==> src/rtl/sand_updater.sv <==
// Falling-sand physics pass: scans the grid bottom-up through a synchronous-read
// memory and moves each grain down, down-left or down-right into an empty cell.
module sand_updater #(
    parameter int GRID_W     = 16,
    parameter int GRID_H     = 16,
    parameter int ADDR_WIDTH = 8,
    parameter int DATA_WIDTH = 8
) (
    input  logic                  clk_i,
    input  logic                  reset_n_i,
    input  logic                  start_i,
    output logic                  busy_o,
    output logic                  done_o,
    output logic [ADDR_WIDTH-1:0] read_address_o,
    input  logic [DATA_WIDTH-1:0] read_data_i,
    output logic                  write_en_o,
    output logic [ADDR_WIDTH-1:0] write_address_o,
    output logic [DATA_WIDTH-1:0] write_data_o,
    output logic [3:0]            debug_state_o
);

    localparam int XW = (GRID_W > 1) ? $clog2(GRID_W) : 1;
    localparam int YW = $clog2(GRID_H);

    typedef enum logic [3:0] {
        IDLE = 4'd0,
        RD_C = 4'd1,
        EV_C = 4'd2,
        RD_B = 4'd3,
        EV_B = 4'd4,
        RD_L = 4'd5,
        EV_L = 4'd6,
        RD_R = 4'd7,
        EV_R = 4'd8,
        WR_D = 4'd9,
        WR_S = 4'd10,
        DONE = 4'd11
    } state_t;

    state_t                state_q, state_d;
    logic [XW-1:0]         x_q;
    logic [YW-1:0]         y_q;
    logic [DATA_WIDTH-1:0] grain_q;
    logic [ADDR_WIDTH-1:0] target_q, target_d;

    logic                  advance;
    logic                  latch_grain;
    logic                  load_target;

    logic [ADDR_WIDTH-1:0] cur_addr;
    logic [ADDR_WIDTH-1:0] below_addr;
    logic [ADDR_WIDTH-1:0] left_addr;
    logic [ADDR_WIDTH-1:0] right_addr;
    logic                  has_left;
    logic                  has_right;
    logic                  last_cell;
    logic                  cell_empty;

    function automatic logic [ADDR_WIDTH-1:0] cell_addr(input int x, input int y);
        return ADDR_WIDTH'(y * GRID_W + x);
    endfunction

    // Neighbour addresses; left/right are only ever presented when in-grid.
    always_comb begin
        cur_addr   = cell_addr(int'(x_q), int'(y_q));
        below_addr = cell_addr(int'(x_q), int'(y_q) + 1);
        left_addr  = cell_addr(int'(x_q) - 1, int'(y_q) + 1);
        right_addr = cell_addr(int'(x_q) + 1, int'(y_q) + 1);
        has_left   = (x_q != '0);
        has_right  = (int'(x_q) < GRID_W - 1);
        last_cell  = (int'(x_q) == GRID_W - 1) && (y_q == '0);
        cell_empty = (read_data_i == '0);
    end

    always_comb begin
        state_d         = state_q;
        busy_o          = 1'b0;
        done_o          = 1'b0;
        read_address_o  = '0;
        write_en_o      = 1'b0;
        write_address_o = '0;
        write_data_o    = '0;
        advance         = 1'b0;
        latch_grain     = 1'b0;
        load_target     = 1'b0;
        target_d        = below_addr;

        case (state_q)
            IDLE: begin
                if (start_i) state_d = RD_C;
            end
            RD_C: begin
                busy_o         = 1'b1;
                read_address_o = cur_addr;
                state_d        = EV_C;
            end
            EV_C: begin
                busy_o = 1'b1;
                if (cell_empty) begin
                    advance = 1'b1;
                end else begin
                    latch_grain = 1'b1;
                    state_d     = RD_B;
                end
            end
            RD_B: begin
                busy_o         = 1'b1;
                read_address_o = below_addr;
                state_d        = EV_B;
            end
            EV_B: begin
                busy_o = 1'b1;
                if (cell_empty) begin
                    load_target = 1'b1;
                    target_d    = below_addr;
                    state_d     = WR_D;
                end else if (has_left) begin
                    state_d = RD_L;
                end else if (has_right) begin
                    state_d = RD_R;
                end else begin
                    advance = 1'b1;
                end
            end
            RD_L: begin
                busy_o         = 1'b1;
                read_address_o = left_addr;
                state_d        = EV_L;
            end
            EV_L: begin
                busy_o = 1'b1;
                if (cell_empty) begin
                    load_target = 1'b1;
                    target_d    = left_addr;
                    state_d     = WR_D;
                end else if (has_right) begin
                    state_d = RD_R;
                end else begin
                    advance = 1'b1;
                end
            end
            RD_R: begin
                busy_o         = 1'b1;
                read_address_o = right_addr;
                state_d        = EV_R;
            end
            EV_R: begin
                busy_o = 1'b1;
                if (cell_empty) begin
                    load_target = 1'b1;
                    target_d    = right_addr;
                    state_d     = WR_D;
                end else begin
                    advance = 1'b1;
                end
            end
            // Destination is written before the source is cleared, so an
            // interrupted move never loses the grain.
            WR_D: begin
                busy_o          = 1'b1;
                write_en_o      = 1'b1;
                write_address_o = target_q;
                write_data_o    = grain_q;
                state_d         = WR_S;
            end
            WR_S: begin
                busy_o          = 1'b1;
                write_en_o      = 1'b1;
                write_address_o = cur_addr;
                write_data_o    = '0;
                advance         = 1'b1;
            end
            DONE: begin
                done_o  = 1'b1;
                state_d = IDLE;
            end
            default: state_d = IDLE;
        endcase

        if (advance) state_d = last_cell ? DONE : RD_C;
    end

    always_ff @(posedge clk_i or negedge reset_n_i) begin
        if (!reset_n_i) begin
            state_q  <= IDLE;
            x_q      <= '0;
            y_q      <= '0;
            grain_q  <= '0;
            target_q <= '0;
        end else begin
            state_q <= state_d;
            // The floor row is never a source, so the scan begins one row above it.
            if (state_q == IDLE && start_i) begin
                x_q <= '0;
                y_q <= YW'(GRID_H - 2);
            end else if (advance) begin
                if (int'(x_q) == GRID_W - 1) begin
                    x_q <= '0;
                    y_q <= y_q - 1'b1;
                end else begin
                    x_q <= x_q + 1'b1;
                end
            end
            if (latch_grain) grain_q <= read_data_i;
            if (load_target) target_q <= target_d;
        end
    end

    assign debug_state_o = state_q;

endmodule
==> config.mk <==
export PLATFORM = asap7
export DESIGN_NAME = sand_updater
export DESIGN_NICKNAME = d
export VERILOG_FILES = /design/src/rtl/sand_updater.sv
export SDC_FILE = /design/constraint.sdc
export NUM_CORES = 1
export LEC_CHECK = 0
export BUFFER_PORTS_ARGS = -buffer_cell BUFx2_ASAP7_75t_R
export CAP_MARGIN = 40
export CORE_AREA = 1 1 7.7 10.5
export CORNER = WC
export CTS_CLUSTER_SIZE = 14
export DETAILED_ROUTE_END_ITERATION = 6
export DIE_AREA = 0 0 8.7 11.5
export GPL_TIMING_DRIVEN = 0
export PLACE_DENSITY = 0.85
export SETUP_SLACK_MARGIN = 20.0
export SYNTH_ARGS = -nofsm -noshare
export SYNTH_HDL_FRONTEND = slang
export SYNTH_SLANG_ARGS = --single-unit
==> constraint.sdc <==
# times in ps, capacitances in fF
create_clock -name clk_i -period 1140 [get_ports clk_i]
set_input_delay 285 -clock clk_i [delete_from_list [all_inputs] [get_ports clk_i]]
set_output_delay 285 -clock clk_i [all_outputs]
set_load 10 [all_outputs]
; After elaboration in Yosys (flattened, before gate mapping)
; Cells that the tools add are included.
[totals]
out_inout_bits = 31
elab_cells = 78
ff_bits = 28
inputBits = 11
[op_classes]
n_addsub = 9
muxes = 34
reduce_logical = 13
n_eq_ne = 16
order_cmp = 1
[ops]
columns = op, n
row1 = $mux W4, 15
row2 = $pmux W4 S11, 1
row3 = $pmux W8 S2, 2
row4 = $pmux W8 S4, 1
row5 = $add A8 B5 Y8, 3
row6 = $mux W8, 3
row7 = $eq A4 B3 Y1 const B, 4
row8 = $eq A4 B4 Y1 const B, 4
row9 = $mux W1, 11
row10 = $reduce_or A10 Y1, 1
row11 = $ne A3 B3 Y1 const B, 3
row12 = $add A4 B1 Y4 const B, 2
row13 = $add A8 B4 Y8, 1
row14 = $eq A4 B1 Y1 const B, 2
row15 = $eq A4 B2 Y1 const B, 2
row16 = $logic_not A4 Y1, 2
row17 = $logic_not A8 Y1, 1
row18 = $add A4 B1 Y5 const B, 1
row19 = $pmux W1 S5, 1
row20 = $sub A4 B1 Y5 const B, 1
row21 = $lt A4 B4 Y1 const B, 1
row22 = $reduce_and A4 Y1, 1
row23 = $reduce_bool A2 Y1, 2
row24 = $reduce_bool A4 Y1, 1
row25 = 6 further kinds, 7

; Logic depth before layout (Yosys ltp)
; Gate-level depths: netlist of run 1.
[depth]
ltp_word = 7
depth_mapped = 8
ltp_nobuf = 5

; Least setup slack after synthesis of run 1
; No wires, ideal clock.
[synth_path]
kind = reg-to-output
startpoint = register x_q[3]
endpoint = output read_address_o[7]
n_path_buf = 2
path_slack_ps = 412.7
t_arrival_ps = 442.3
path_stages_with_launch = 8
required_time_ps = 855.0
cell_sequence = DFFASRHQNx1 BUFx3 OR4x1 BUFx2 AO21x1 NOR2x1 XNOR2x2 AO222x2
[synth_via]
elab_chain_len = 3
elab_cells_between_ends = 7
cone_classes = 6 x add/sub / 1 x mux
[synth_rtl]
columns = item, line
row1 = from (decl), 41  ; logic [XW-1:0] x_q;
row2 = from (signal assigned), 201  ; x_q <= x_q + 1'b1;
row3 = $add A4 B1 Y5 / $sub A4 B1 Y5 (equally long branches), "68, 67"
row4 = $add A8 B5 Y8, 60  ; return ADDR_WIDTH'(y * GRID_W + x);
row5 = $pmux W8 S4 *, 88  ; case (state_q)
row6 = to (decl), 14  ; output logic [ADDR_WIDTH-1:0] read_address_o,
; Mark *: on every way between the ends. The rest lies on a longest branch, timed or not.

; Final worst setup path of run 1
; Same ends and word-level chain as after synthesis.

==> results of run 1 <==
-- worst max-delay path, stage by stage, from the launching register on --
cell	delay (ps)
DFFASRHQNx1	101
BUFx3	47
OR4x1	55
BUFx2	50
AO21x1	52
NOR2x1	23
XNOR2x2	57
AO222x2	66
BUFx2	56
-- cells by family (layout without fill, tap and decap cells) --
group	after synthesis	in the layout	synth area share
flip-flops	28	28	0.2836
other	1	28	0.001169
AO/OA/AOI/OAI	87	87	0.2707
XOR/XNOR	16	16	0.06856
AND/OR/NAND/NOR	112	112	0.2879
buffers and inverters	44	89	0.08804
-- path summary, 6_finish.rpt --
kind                                     end              from  slack, ps  depth (start not counted)
max                        read_address_o[7]            x_q[3]        266                          8
min                              target_q[3]       target_q[3]         86                          1
max reg2reg                           x_q[1]  debug_state_o[2]        635                          8
min reg2reg                      target_q[3]       target_q[3]         86                          1
max in group asynchronous   debug_state_o[2]         reset_n_i        864                          1
min in group asynchronous         grain_q[2]         reset_n_i        226                          1
-- layer usage --
metal	share of wire	global-route usage
M7	0	0
M6	0	0
M2	0.34	0.2163
M5	0.025	0.02126
M4	0.091	0.01428
M3	0.54	0.2236
-- stage by stage --
step | power, mW | cells
global route | 0.1747 | 428
global placement | 0.1575 | 424
detailed placement | 0.1584 | 424
CTS | 0.1693 | 428
finish | 0.1696 | 428
floorplan | 0.1397 | 315
-- sequential cells by signal (all words and copies together) (netlist names) --
signal / flops
grain_q: 8
x_q: 4
debug_state_o: 4
target_q: 8
y_q: 4
-- power by group through the flow --
stage,Sequential [mW],Combinational [mW],Clock [mW]
global route,0.0354,0.128,0.0118
global placement,0.0354,0.122,0
floorplan,0.0350,0.105,0
finish,0.0350,0.123,0.0112
CTS,0.0349,0.123,0.0112
detailed placement,0.0356,0.123,0
-- layout by cell type, fill, tap and decap left out, types with 3 or more instances in the layout --
cell type / count
AO221x1: 8
NAND3x1: 3
XNOR2x2: 14
BUFx6f: 4
AO32x1: 6
OAI21x1: 5
DFFASRHQNx1: 28
INVx1: 14
AO22x1: 4
NAND2x1: 21
OA211x2: 7
NOR2x1: 25
AND3x1: 9
OA21x2: 16
BUFx2: 63
TIEHIx1: 28
AND2x2: 10
OR3x1: 9
INVx3: 3
AO21x1: 24
OR4x1: 11
OAI22x1: 8
OR2x2: 6
AND4x1: 12
-- area by class of cell --
type / instances / share of cell area
timing repair buffer: 41 / 0.06797
tie: 28 / 0.02785
clock buffer: 4 / 0.008952
inverter: 18 / 0.02023
sequential: 28 / 0.2414
multi-input combinational: 215 / 0.5338
buffer: 26 / 0.05471
tap: 68 / 0.04509
==> impl_table.tex, run 1 <==
\begin{tabular}{lr}
\hline
Metric & Value \\
\hline
\multicolumn{2}{l}{\textbf{CTS}} \\
\quad H-Tree Depth & 1 \\
\quad Post CTS Setup Buffer Count & 0 \\
\quad Number of cells upsized or downsized after cts & 0 \\
\quad Number of buffers added to fix hold violations after cts & 0 \\
\quad Clock slew at the register clock pins of the worst setup and hold paths & 75 ps \\
\quad CTS tree & built \\
\quad Root Buffer & BUFx2 \\
\quad Clock net sink count & 28 \\
\quad Total CTS buffers & 3 \\
\quad Clock latency at the later pin of the worst-skew pair & between 70 and 80 ps \\
\quad Number of buffers between clock root and the deepest sink & 2 \\
\multicolumn{2}{l}{\textbf{Setup path}} \\
\quad Crit-path max FO & 10 \\
\quad Required time at the worst-slack endpoint & about 860 ps \\
\quad Critical Path AT & a little under 600 ps \\
\quad Worst setup path class & register to primary output \\
\quad Setup crit start kind & register \\
\quad Sort of element at the end of the critical path & primary output \\
\multicolumn{2}{l}{\textbf{Floorplanning}} \\
\quad Die width & just under 9 um \\
\quad Starting density of the core & 0.6138 \\
\quad Die area & 100.1 um\^{}2 \\
\quad Number of standard-cell rows in the floorplan & 34 \\
\quad Count of pins on the block boundary & 42 \\
\quad Vertical die dimension & 11.50 um \\
\quad Area of the core & between 60 and 70 um\^{}2 \\
\multicolumn{2}{l}{\textbf{Power and ir drop}} \\
\quad Share of total power in sequential cells & 0.206 \\
\quad IR drop worst, VDD & 1.096 mV \\
\quad Internal power component & between 0.08 and 0.09 mW \\
\quad Standby leakage power & between 500 and 600 nW \\
\quad Switching power & roughly 0.087 mW \\
\quad Clock share of power & 0.066 \\
\quad Power density relative to cell area & slightly below 4000 nW/um\^{}2 \\
\quad Switching fraction of total power & 0.5132 \\
\quad Part of the power in combinational logic & 0.728 \\
\multicolumn{2}{l}{\textbf{Yosys}} \\
\quad Average size of a mapped cell & 0.1300 um\^{}2 \\
\quad Post-synthesis sequential area ratio & 0.2836 \\
\quad Total standard cell area after synthesis & $\sim$37 um\^{}2 \\
\quad Share of async-settable or async-resettable flops after synthesis & 1.000 \\
\quad Count of different cell masters after synthesis & 39 \\
\quad Cell taking the most area after synthesis & DFFASRHQNx1 \\
\quad Library cell with the highest instance count after synthesis & DFFASRHQNx1 \\
\quad Top area cells in the synthesized netlist & DFFASRHQNx1 (28\%), XNOR2x2 (6.0\%), NOR2x1 (5.8\%), AO21x1 (5.6\%), NAND2x1 (4.9\%) \\
\quad Leading post-synthesis cells by instance count & DFFASRHQNx1 (28), NOR2x1 (25), AO21x1 (24) \\
\quad Main synth FF type & DFFASRHQNx1 \\
\quad Post-Syn Instances & approximately 290 \\
\quad Share of the synthesized area in the top cell type & 0.2836 \\
\quad Total of warnings raised by yosys & 1 \\
\quad Synthesized flop and latch total & 28 \\
\multicolumn{2}{l}{\textbf{Global routing}} \\
\quad Maximum number of pins on one net before global-route repair & 29 \\
\quad Via count of the first global-routing pass & about 2800 \\
\quad Global-route wire length before repair & 1.304 mm \\
\quad GRT Util Overall & 0.09896 \\
\quad Overflow left after global routing & 0 \\
\multicolumn{2}{l}{\textbf{Layout}} \\
\quad Antenna diodes & 0 \\
\quad Share of the core filled with cells & 0.7212 \\
\quad Area added between synthesis and finish & 17.49\% \\
\quad Sequential Area & between 10 and 15 um\^{}2 \\
\quad Share of layout cells above drive strength 1 & 0.3778 \\
\quad Fin area & about 44 um\^{}2 \\
\quad Filler cells & 350 \\
\quad Total number of nets in the final design & approximately 370 \\
\quad Area used by multi-input combinational logic & 23.47 um\^{}2 \\
\multicolumn{2}{l}{\textbf{STA}} \\
\quad Final hold slack & $\sim$86 ps \\
\quad Final setup skew & approximately 9.5 ps \\
\quad Final worst setup slack & approximately 270 ps \\
\quad Fin. Hold Viols & 0 \\
\quad Number of max-slew violations in the final report & 0 \\
\quad Maximum achievable frequency & between 1000 and 1500 MHz \\
\quad Rel. slew slack & 0.4048 \\
\quad Share of the cycle needed by the critical path after routing & 0.7670 \\
\quad Number of setup violations in the final report & 0 \\
\quad Clock period minus worst slack & just under 900 ps \\
\quad RSZ-0062 raised after global routing & no \\
\quad Total negative slack for setup checks & 0 ps \\
\quad Measured slew at the worst slew-check pin & roughly 190 ps \\
\multicolumn{2}{l}{\textbf{Detailed routing}} \\
\quad Total DRC errors in the routed layout & 0 \\
\quad Number of nets with antenna violations after routing & 0 \\
\quad Wire length after detailed routing & roughly 800 um \\
\quad Pre-antenna DRT Iters & 3 \\
\quad Routed length on M3 & approximately 440 um \\
\quad M4 wire length & roughly 73 um \\
\quad Overall via count from detail\_route & approximately 3000 \\
\quad Vias/cell & 7.100 \\
\quad Post-route M2 wirelength & roughly 270 um \\
\quad DRC marker count from the first detailed-route iteration & approximately 130 \\
\quad Drt wl/cell & 1.879 um \\
\multicolumn{2}{l}{\textbf{Place}} \\
\quad Global placer's final weighted congestion & 0.5515 \\
\quad Post-place setup slack & $\sim$370 ps \\
\quad Placed inst area & 43.58 um\^{}2 \\
\quad Input/output buffers & 41 \\
\quad Detailed placer's ending HPWL & approximately 640 um \\
\multicolumn{2}{l}{\textbf{Run status}} \\
\quad Result of the run & finished clean \\
\multicolumn{2}{l}{\textbf{Run}} \\
\quad Count of maximum capacitance violations & 0 \\
\multicolumn{2}{l}{\textbf{Min path}} \\
\quad Type of the tightest min-delay check & register to register \\
\hline
\end{tabular}
Note: power is estimated with default switching activity, not from simulation.
==> run 2, diff against run 1 <==
--- a/config.mk
+++ b/config.mk
@@ -5,15 +5,16 @@
 export SDC_FILE = /design/constraint.sdc
 export NUM_CORES = 1
 export LEC_CHECK = 0
+export ABC_AREA = 1
 export BUFFER_PORTS_ARGS = -buffer_cell BUFx2_ASAP7_75t_R
 export CAP_MARGIN = 40
-export CORE_AREA = 1 1 7.7 10.5
+export CORE_AREA = 1 1 8 10.9
 export CORNER = WC
 export CTS_CLUSTER_SIZE = 14
 export DETAILED_ROUTE_END_ITERATION = 6
-export DIE_AREA = 0 0 8.7 11.5
+export DIE_AREA = 0 0 9 11.9
 export GPL_TIMING_DRIVEN = 0
-export PLACE_DENSITY = 0.85
+export PLACE_DENSITY = 0.8
 export SETUP_SLACK_MARGIN = 20.0
 export SYNTH_ARGS = -nofsm -noshare
 export SYNTH_HDL_FRONTEND = slang
==> constraint.sdc (replaced) <==
# times in ps, capacitances in fF
create_clock -name clk_i -period 860 [get_ports clk_i]
set_input_delay 215 -clock clk_i [delete_from_list [all_inputs] [get_ports clk_i]]
set_output_delay 215 -clock clk_i [all_outputs]
set_load 10 [all_outputs]
==> impl_table.tex, run 2 <==
\begin{tabular}{lr}
\hline
Metric & Value \\
\hline
\multicolumn{2}{l}{\textbf{Run status}} \\
\quad Result of the run & finished clean \\
\multicolumn{2}{l}{\textbf{Setup path}} \\
\quad Maximum cell stage delay along the critical path & 144 ps (+44 ps) \\
\quad Required time at the worst-slack endpoint & 645 ps (-210 ps) \\
\quad CP max-delay cell & DFFASRHQNx1 \\
\quad Sort of element at the end of the critical path & primary output \\
\quad Critical Path AT & 583 ps (-7 ps) \\
\quad Worst setup path class & register to primary output \\
\quad Cells along the critical path & INVx2, NOR2x1, AND2x2, INVx1, BUFx3, OAI22x1, BUFx2 \\
\quad Crit-path max FO & 10 (unchanged) \\
\quad Setup crit start kind & register \\
\multicolumn{2}{l}{\textbf{STA}} \\
\quad Rel. slew slack & 0.3988 (-0.005957) \\
\quad Final setup skew & 8.962 ps (-0.5844 ps) \\
\quad Fin. Hold Viols & 0 (unchanged) \\
\quad Number of setup violations in the final report & 0 (unchanged) \\
\quad Maximum achievable frequency & between 1000 and 1500 MHz \\
\quad Clock period minus worst slack & 797.8 ps \\
\quad Share of the cycle needed by the critical path after routing & 0.9276 \\
\quad Measured slew at the worst slew-check pin & 192.4 ps (+1.906 ps) \\
\quad RSZ-0062 raised after global routing & no \\
\quad Total negative slack for setup checks & 0 ps (unchanged) \\
\quad Number of max-slew violations in the final report & 0 (unchanged) \\
\multicolumn{2}{l}{\textbf{Yosys}} \\
\quad Leading post-synthesis cells by instance count & NOR2x1 (42), NAND2x1 (30), DFFASRHQNx1 (28) \\
\quad Top area cells in the synthesized netlist & DFFASRHQNx1 (28\%), NOR2x1 (9.7\%), NAND2x1 (7.0\%), AO21x1 (6.0\%), AND2x2 (5.8\%) \\
\quad Cell taking the most area after synthesis & DFFASRHQNx1 \\
\quad Total standard cell area after synthesis & 37.75 um\^{}2 (+0.86\%) \\
\quad Average size of a mapped cell & 0.1258 um\^{}2 (-3.2\%) \\
\quad Share of async-settable or async-resettable flops after synthesis & 1.000 (unchanged) \\
\quad Library cell with the highest instance count after synthesis & NOR2x1 \\
\quad Synthesized flop and latch total & 28 (unchanged) \\
\quad Post-Syn Instances & 300 (+4.2\%) \\
\quad Share of the synthesized area in the top cell type & 0.2812 (-0.002410) \\
\quad Post-synthesis sequential area ratio & 0.2812 (-0.002410) \\
\quad Main synth FF type & DFFASRHQNx1 \\
\quad Total of warnings raised by yosys & 1 (unchanged) \\
\quad Count of different cell masters after synthesis & 32 (-18\%) \\
\multicolumn{2}{l}{\textbf{CTS}} \\
\quad H-Tree Depth & 1 (unchanged) \\
\quad Number of cells upsized or downsized after cts & 0 (unchanged) \\
\quad Clock net sink count & 28 (unchanged) \\
\quad Total CTS buffers & 3 (unchanged) \\
\quad Clock slew at the register clock pins of the worst setup and hold paths & 80 ps (+5 ps) \\
\quad Number of buffers added to fix hold violations after cts & 0 (unchanged) \\
\quad Number of buffers between clock root and the deepest sink & 2 (unchanged) \\
\quad CTS tree & built \\
\quad Root Buffer & BUFx2 \\
\quad Clock latency at the later pin of the worst-skew pair & 81 ps (+2 ps) \\
\quad Post CTS Setup Buffer Count & 0 (unchanged) \\
\multicolumn{2}{l}{\textbf{Floorplanning}} \\
\quad Area of the core & 67.71 um\^{}2 (+11\%) \\
\quad Count of pins on the block boundary & 42 (unchanged) \\
\quad Die area & 107.1 um\^{}2 (+7.0\%) \\
\quad Vertical die dimension & 11.90 um (+3.5\%) \\
\quad Starting density of the core & 0.5575 (-0.05632) \\
\quad Number of standard-cell rows in the floorplan & 36 (+5.9\%) \\
\quad Die width & 9 um (+3.4\%) \\
\multicolumn{2}{l}{\textbf{Power and ir drop}} \\
\quad Switching fraction of total power & 0.5557 (+0.04246) \\
\quad Final Total Pwr & 0.2546 mW (+50\%) \\
\quad IR drop worst, VDD & 1.232 mV (+12\%) \\
\quad Switching power & 0.1415 mW (+63\%) \\
\quad Standby leakage power & 529.9 nW (about the same) \\
\quad Clock share of power & 0.051 (-0.015) \\
\quad Power density relative to cell area & 5746 nW/um\^{}2 (+49\%) \\
\quad Internal power component & 0.1126 mW (+37\%) \\
\quad Part of the power in combinational logic & 0.744 (+0.016) \\
\quad Share of total power in sequential cells & 0.204 (-0.002) \\
\multicolumn{2}{l}{\textbf{Layout}} \\
\quad Total number of nets in the final design & 384 (+3.2\%) \\
\quad Antenna diodes & 0 (unchanged) \\
\quad Most common cell after layout, fill and taps aside & BUFx2 \\
\quad Area added between synthesis and finish & 17.38\% (about the same) \\
\quad Largest regs & grain\_q x8, target\_q x8 \\
\quad Commonest non-fill, non-tap cells in the layout & BUFx2 (47), NOR2x1 (42), NAND2x1 (30) \\
\quad Count of placed standard cells in the final layout, fillers left out & 444 (+3.7\%) \\
\quad Share of layout cells above drive strength 1 & 0.3306 (-0.04713) \\
\multicolumn{2}{l}{\textbf{Global routing}} \\
\quad Overflow left after global routing & 0 (unchanged) \\
\quad Maximum number of pins on one net before global-route repair & 29 (unchanged) \\
\quad Via count of the first global-routing pass & 2747 (-0.33\%) \\
\quad GRT Util Overall & 0.09507 (-0.003886) \\
\quad Global-route wire length before repair & 1.287 mm (-1.3\%) \\
\multicolumn{2}{l}{\textbf{Place}} \\
\quad Global placer's final weighted congestion & 0.5370 (-2.6\%) \\
\quad Input/output buffers & 41 (unchanged) \\
\quad Detailed placer's ending HPWL & 630.9 um (-1.3\%) \\
\quad Number of instances in the placed design & 440 (+3.8\%) \\
\multicolumn{2}{l}{\textbf{Detailed routing}} \\
\quad Total DRC errors in the routed layout & 0 (unchanged) \\
\quad Vias/cell & 6.507 (-8.4\%) \\
\quad DRC marker count from the first detailed-route iteration & 57 (-57\%) \\
\quad Number of nets with antenna violations after routing & 0 (unchanged) \\
\quad Drt wl/cell & 1.786 um (-4.9\%) \\
\quad Overall via count from detail\_route & 2889 (-4.9\%) \\
\quad Wire length after detailed routing & 793 um (-1.4\%) \\
\quad Pre-antenna DRT Iters & 3 (unchanged) \\
\multicolumn{2}{l}{\textbf{Min path}} \\
\quad Type of the tightest min-delay check & register to register \\
\multicolumn{2}{l}{\textbf{Run}} \\
\quad Count of maximum capacitance violations & 0 (unchanged) \\
\hline
\end{tabular}
## run 2: changes by cell type after synthesis, sizes merged, moves of 12 or more
cell,change
OAI21,+13
BUF,-14
XNOR2,-14
XOR2,+12
AND2,+17
NOR2,+24
NAND2,+13
AOI21,+14
AND4,-12
INV,+14
## run 2: area by class of cell
class / instances / area (um^2)
repair buffers: 41 / 2.989
plain buffers: 12 / 1.210
multi-input cells: 227 / 24.22
tie cells: 28 / 1.225
well taps: 72 / 2.100
inverters: 32 / 1.662
clock inverters: 1 / 0.07290
flip-flops and latches: 28 / 10.61
clock buffers: 3 / 0.2187
fillers: 409 / 23.40
## run 2: through the flow
stage / hold slack, ps / utilization / setup slack (ps) / cell area (um^2)
CTS: 84.44 / 0.6544 / 64.52 / 44.31
global placement: 87.16 / 0.6501 / 174.2 / 44.02
detailed placement: 87.22 / 0.6501 / 173.6 / 44.02
finish: 84.15 / 0.6544 / 62.24 / 44.31
global route: 88.55 / 0.6544 / 43.04 / 44.31
floorplan: 83.90 / - / 176.7 / 38.93
## run 2: final timing paths
check | from | to | slack, ps | depth (start not counted)
worst min register to register | target_q[2] | target_q[2] | 84 | 1
max in group asynchronous | reset_n_i | target_q[6] | 659 | 1
worst max-delay path | debug_state_o[1] | write_address_o[6] | 62 | 7
worst max register to register | debug_state_o[3] | x_q[2] | 372 | 7
worst min-delay path | target_q[2] | target_q[2] | 84 | 1
min in group asynchronous | reset_n_i | x_q[2] | 155 | 1
## run 2: cell families (layout without fill, tap and decap cells)
kind of cell / Yosys count / after routing / synth area share
flops: 28 / 28 / 0.2812
simple gates: 126 / 126 / 0.3175
buf+inv: 44 / 89 / 0.07609
xor+xnor: 14 / 14 / 0.05987
other cells: 1 / 28 / 0.001159
compound gates: 87 / 87 / 0.2642
## run 2: power groups by stage
stage | logic, mW | registers [mW] | clock network (mW)
floorplan | 0.163 | 0.0521 | 0
global placement | 0.188 | 0.0528 | 0
detailed placement | 0.189 | 0.0529 | 0
CTS | 0.189 | 0.0521 | 0.0131
global route | 0.197 | 0.0528 | 0.0140
finish | 0.190 | 0.0520 | 0.0131
## run 2: critical path, delay by kind of cell (launching register included)
family | cells | cell delay (ps)
buffers and inverters | 4 | 232
and+or+nand+nor | 2 | 96
AOI/OAI and AO/OA | 1 | 26
DFF | 1 | 144
## run 2: per-layer routing
layer	vias to the layer above	GRT usage	wire length, um
M1	1097	-	-
M2	1591	0.2016	268
M3	171	0.2162	429
M4	30	0.01777	68
M5	0	0.02214	26
M6	0	0	0
M7	-	0	0
==> run 3, diff against run 2 <==
--- a/config.mk
+++ b/config.mk
@@ -8,13 +8,13 @@
 export ABC_AREA = 1
 export BUFFER_PORTS_ARGS = -buffer_cell BUFx2_ASAP7_75t_R
 export CAP_MARGIN = 40
-export CORE_AREA = 1 1 8 10.9
+export CORE_AREA = 1 1 9.4 12.8
 export CORNER = WC
 export CTS_CLUSTER_SIZE = 14
 export DETAILED_ROUTE_END_ITERATION = 6
-export DIE_AREA = 0 0 9 11.9
+export DIE_AREA = 0 0 10.4 13.8
 export GPL_TIMING_DRIVEN = 0
-export PLACE_DENSITY = 0.8
+export RECOVER_POWER = 25
 export SETUP_SLACK_MARGIN = 20.0
 export SYNTH_ARGS = -nofsm -noshare
 export SYNTH_HDL_FRONTEND = slang
==> impl_table.tex, run 3 (same netlist as run 2, synthesis figures left out) <==
\begin{tabular}{lr}
\hline
Metric & Value \\
\hline
\multicolumn{2}{l}{\textbf{Run status}} \\
\quad Result of the run & finished clean \\
\multicolumn{2}{l}{\textbf{Power and ir drop}} \\
\quad Part of the power in combinational logic & 0.730 (-0.014) \\
\quad Switching fraction of total power & 0.5460 (-0.009673) \\
\quad Power density relative to cell area & 5781 nW/um\^{}2 (+0.61\%) \\
\quad Clock share of power & 0.070 (+0.019) \\
\quad IR drop worst, VDD & 1.602 mV (+30\%) \\
\quad Share of total power in sequential cells & 0.200 (-0.004) \\
\quad Switching power & 0.1418 mW (+0.19\%) \\
\quad Standby leakage power & 534.2 nW (+0.82\%) \\
\quad Internal power component & 0.1173 mW (+4.2\%) \\
\quad Final Total Pwr & 0.2596 mW (+2.0\%) \\
\multicolumn{2}{l}{\textbf{Setup path}} \\
\quad CP max-delay cell & DFFASRHQNx1 \\
\quad Setup crit start kind & register \\
\quad Worst setup path class & register to primary output \\
\quad Cells along the critical path & INVx2, NOR2x1, AND2x2, INVx1, BUFx3, OAI22x1, BUFx2 \\
\quad Sort of element at the end of the critical path & primary output \\
\quad Required time at the worst-slack endpoint & 645 ps (about the same) \\
\quad Maximum cell stage delay along the critical path & 136 ps (-9 ps) \\
\quad Critical Path AT & 579 ps (-3 ps) \\
\quad Crit-path max FO & 10 (unchanged) \\
\multicolumn{2}{l}{\textbf{Floorplanning}} \\
\quad Starting density of the core & 0.3884 (-0.1690) \\
\quad Area of the core & 97.18 um\^{}2 (+44\%) \\
\quad Number of standard-cell rows in the floorplan & 43 (+19\%) \\
\quad Die width & 10.40 um (+16\%) \\
\quad Die area & 143.5 um\^{}2 (+34\%) \\
\quad Count of pins on the block boundary & 42 (unchanged) \\
\quad Vertical die dimension & 13.80 um (+16\%) \\
\multicolumn{2}{l}{\textbf{CTS}} \\
\quad Clock net sink count & 28 (unchanged) \\
\quad H-Tree Depth & 1 (unchanged) \\
\quad Root Buffer & BUFx4 \\
\quad Number of buffers added to fix hold violations after cts & 0 (unchanged) \\
\quad Clock latency at the later pin of the worst-skew pair & 83 ps (+2 ps) \\
\quad Number of cells upsized or downsized after cts & 0 (unchanged) \\
\quad Clock slew at the register clock pins of the worst setup and hold paths & 49 ps (-31 ps) \\
\quad Number of buffers between clock root and the deepest sink & 2 (unchanged) \\
\quad Total CTS buffers & 3 (unchanged) \\
\quad CTS tree & built \\
\quad Post CTS Setup Buffer Count & 0 (unchanged) \\
\multicolumn{2}{l}{\textbf{STA}} \\
\quad Clock period minus worst slack & 794.4 ps (-3.320 ps) \\
\quad Share of the cycle needed by the critical path after routing & 0.9238 (-0.003861) \\
\quad Maximum achievable frequency & 1259 MHz (+0.42\%) \\
\quad Final worst setup slack & 65.56 ps (+3.320 ps) \\
\quad Fin. Hold Viols & 0 (unchanged) \\
\quad Final hold slack & 87.96 ps (+3.817 ps) \\
\quad Final setup skew & 6.693 ps (-2.269 ps) \\
\quad Measured slew at the worst slew-check pin & 200.4 ps (+8.027 ps) \\
\quad Total negative slack for setup checks & 0 ps (unchanged) \\
\quad Number of max-slew violations in the final report & 0 (unchanged) \\
\quad RSZ-0062 raised after global routing & no \\
\quad Rel. slew slack & 0.3737 (-0.02508) \\
\quad Number of setup violations in the final report & 0 (unchanged) \\
\multicolumn{2}{l}{\textbf{Global routing}} \\
\quad Global-route wire length before repair & 1.359 mm (+5.6\%) \\
\quad Maximum number of pins on one net before global-route repair & 29 (unchanged) \\
\quad Via count of the first global-routing pass & 2654 (-3.4\%) \\
\quad GRT Util Overall & 0.07503 (-0.02005) \\
\quad Overflow left after global routing & 0 (unchanged) \\
\multicolumn{2}{l}{\textbf{Layout}} \\
\quad Area added between synthesis and finish & 18.96\% \\
\quad Share of layout cells above drive strength 1 & 0.3306 (unchanged) \\
\quad Share of the core filled with cells & 0.4621 (-0.1923) \\
\quad Fin area & 44.91 um\^{}2 (+1.3\%) \\
\quad Most common cell after layout, fill and taps aside & BUFx2 \\
\quad Largest regs & grain\_q x8, target\_q x8 \\
\quad Antenna diodes & 0 (unchanged) \\
\quad Commonest non-fill, non-tap cells in the layout & BUFx2 (44), NOR2x1 (42), NAND2x1 (30) \\
\quad Total number of nets in the final design & 384 (unchanged) \\
\quad Count of placed standard cells in the final layout, fillers left out & 458 (+3.2\%) \\
\multicolumn{2}{l}{\textbf{Detailed routing}} \\
\quad Pre-antenna DRT Iters & 4 (+1) \\
\quad DRC marker count from the first detailed-route iteration & 36 (-37\%) \\
\quad Drt wl/cell & 1.873 um (+4.9\%) \\
\quad Vias/cell & 6.131 (-5.8\%) \\
\quad Number of nets with antenna violations after routing & 0 (unchanged) \\
\quad Overall via count from detail\_route & 2808 (-2.8\%) \\
\quad Total DRC errors in the routed layout & 0 (unchanged) \\
\quad Wire length after detailed routing & 858 um (+8.2\%) \\
\multicolumn{2}{l}{\textbf{Min path}} \\
\quad Type of the tightest min-delay check & register to register \\
\multicolumn{2}{l}{\textbf{Run}} \\
\quad Count of maximum capacitance violations & 0 (unchanged) \\
\multicolumn{2}{l}{\textbf{Place}} \\
\quad Global placer's final weighted congestion & 0.5426 (+1.0\%) \\
\quad Placed inst area & 44.43 um\^{}2 (+0.93\%) \\
\quad Detailed placer's ending HPWL & 680.1 um (+7.8\%) \\
\quad Input/output buffers & 41 (unchanged) \\
\quad Number of instances in the placed design & 454 (+3.2\%) \\
\quad Post-place setup slack & 172.9 ps (-0.7390 ps) \\
\hline
\end{tabular}
## run 3: final cells by class
cell class                 count  area, um^2
buffer                        12       1.210
clock buffer                   4      0.4811
fill                         581       52.27
inverter                      32       1.662
multi-input combinational    227       24.22
sequential                    28       10.61
tap                           86       2.508
tie                           28       1.225
timing repair buffer          41       2.989
## run 3: path summary, 6_finish.rpt
| kind | to | cells after the start | slack (ps) | from |
|---|---|---|---|---|
| worst max-delay path | write_address_o[6] | 7 | 66 | debug_state_o[1] |
| worst min-delay path | target_q[2] | 1 | 88 | target_q[2] |
| worst max register to register | x_q[0] | 8 | 374 | debug_state_o[3] |
| worst min register to register | target_q[2] | 1 | 88 | target_q[2] |
| max in group asynchronous | target_q[0] | 1 | 653 | reset_n_i |
| min in group asynchronous | x_q[2] | 1 | 160 | reset_n_i |
## run 3: routing by layer
metal  routed length (um)  global-route usage  vias up
M3                    465              0.1682      126
M2                    316              0.1589     1559
M5                     26             0.02191        0
M7                      0                   0        -
M1                      -                   -     1096
M6                      0                   0        0
M4                     50             0.01227       27
## run 3: power by group through the flow
stage                     registers [mW]  logic, mW  clock network, mW
after floorplan                   0.0521      0.163                  0
after global placement            0.0529      0.189                  0
after detailed placement          0.0529      0.190                  0
after CTS                         0.0521      0.190             0.0184
after global routing              0.0528      0.198             0.0195
final                             0.0519      0.190             0.0181
## run 3: worst max-delay path, delay by kind of cell (launching register included)
kind	cells	cell delay (ps)
buffers and inverters	4	241
flip-flops	1	136
AND/OR/NAND/NOR	2	90
AO/OA/AOI/OAI	1	27
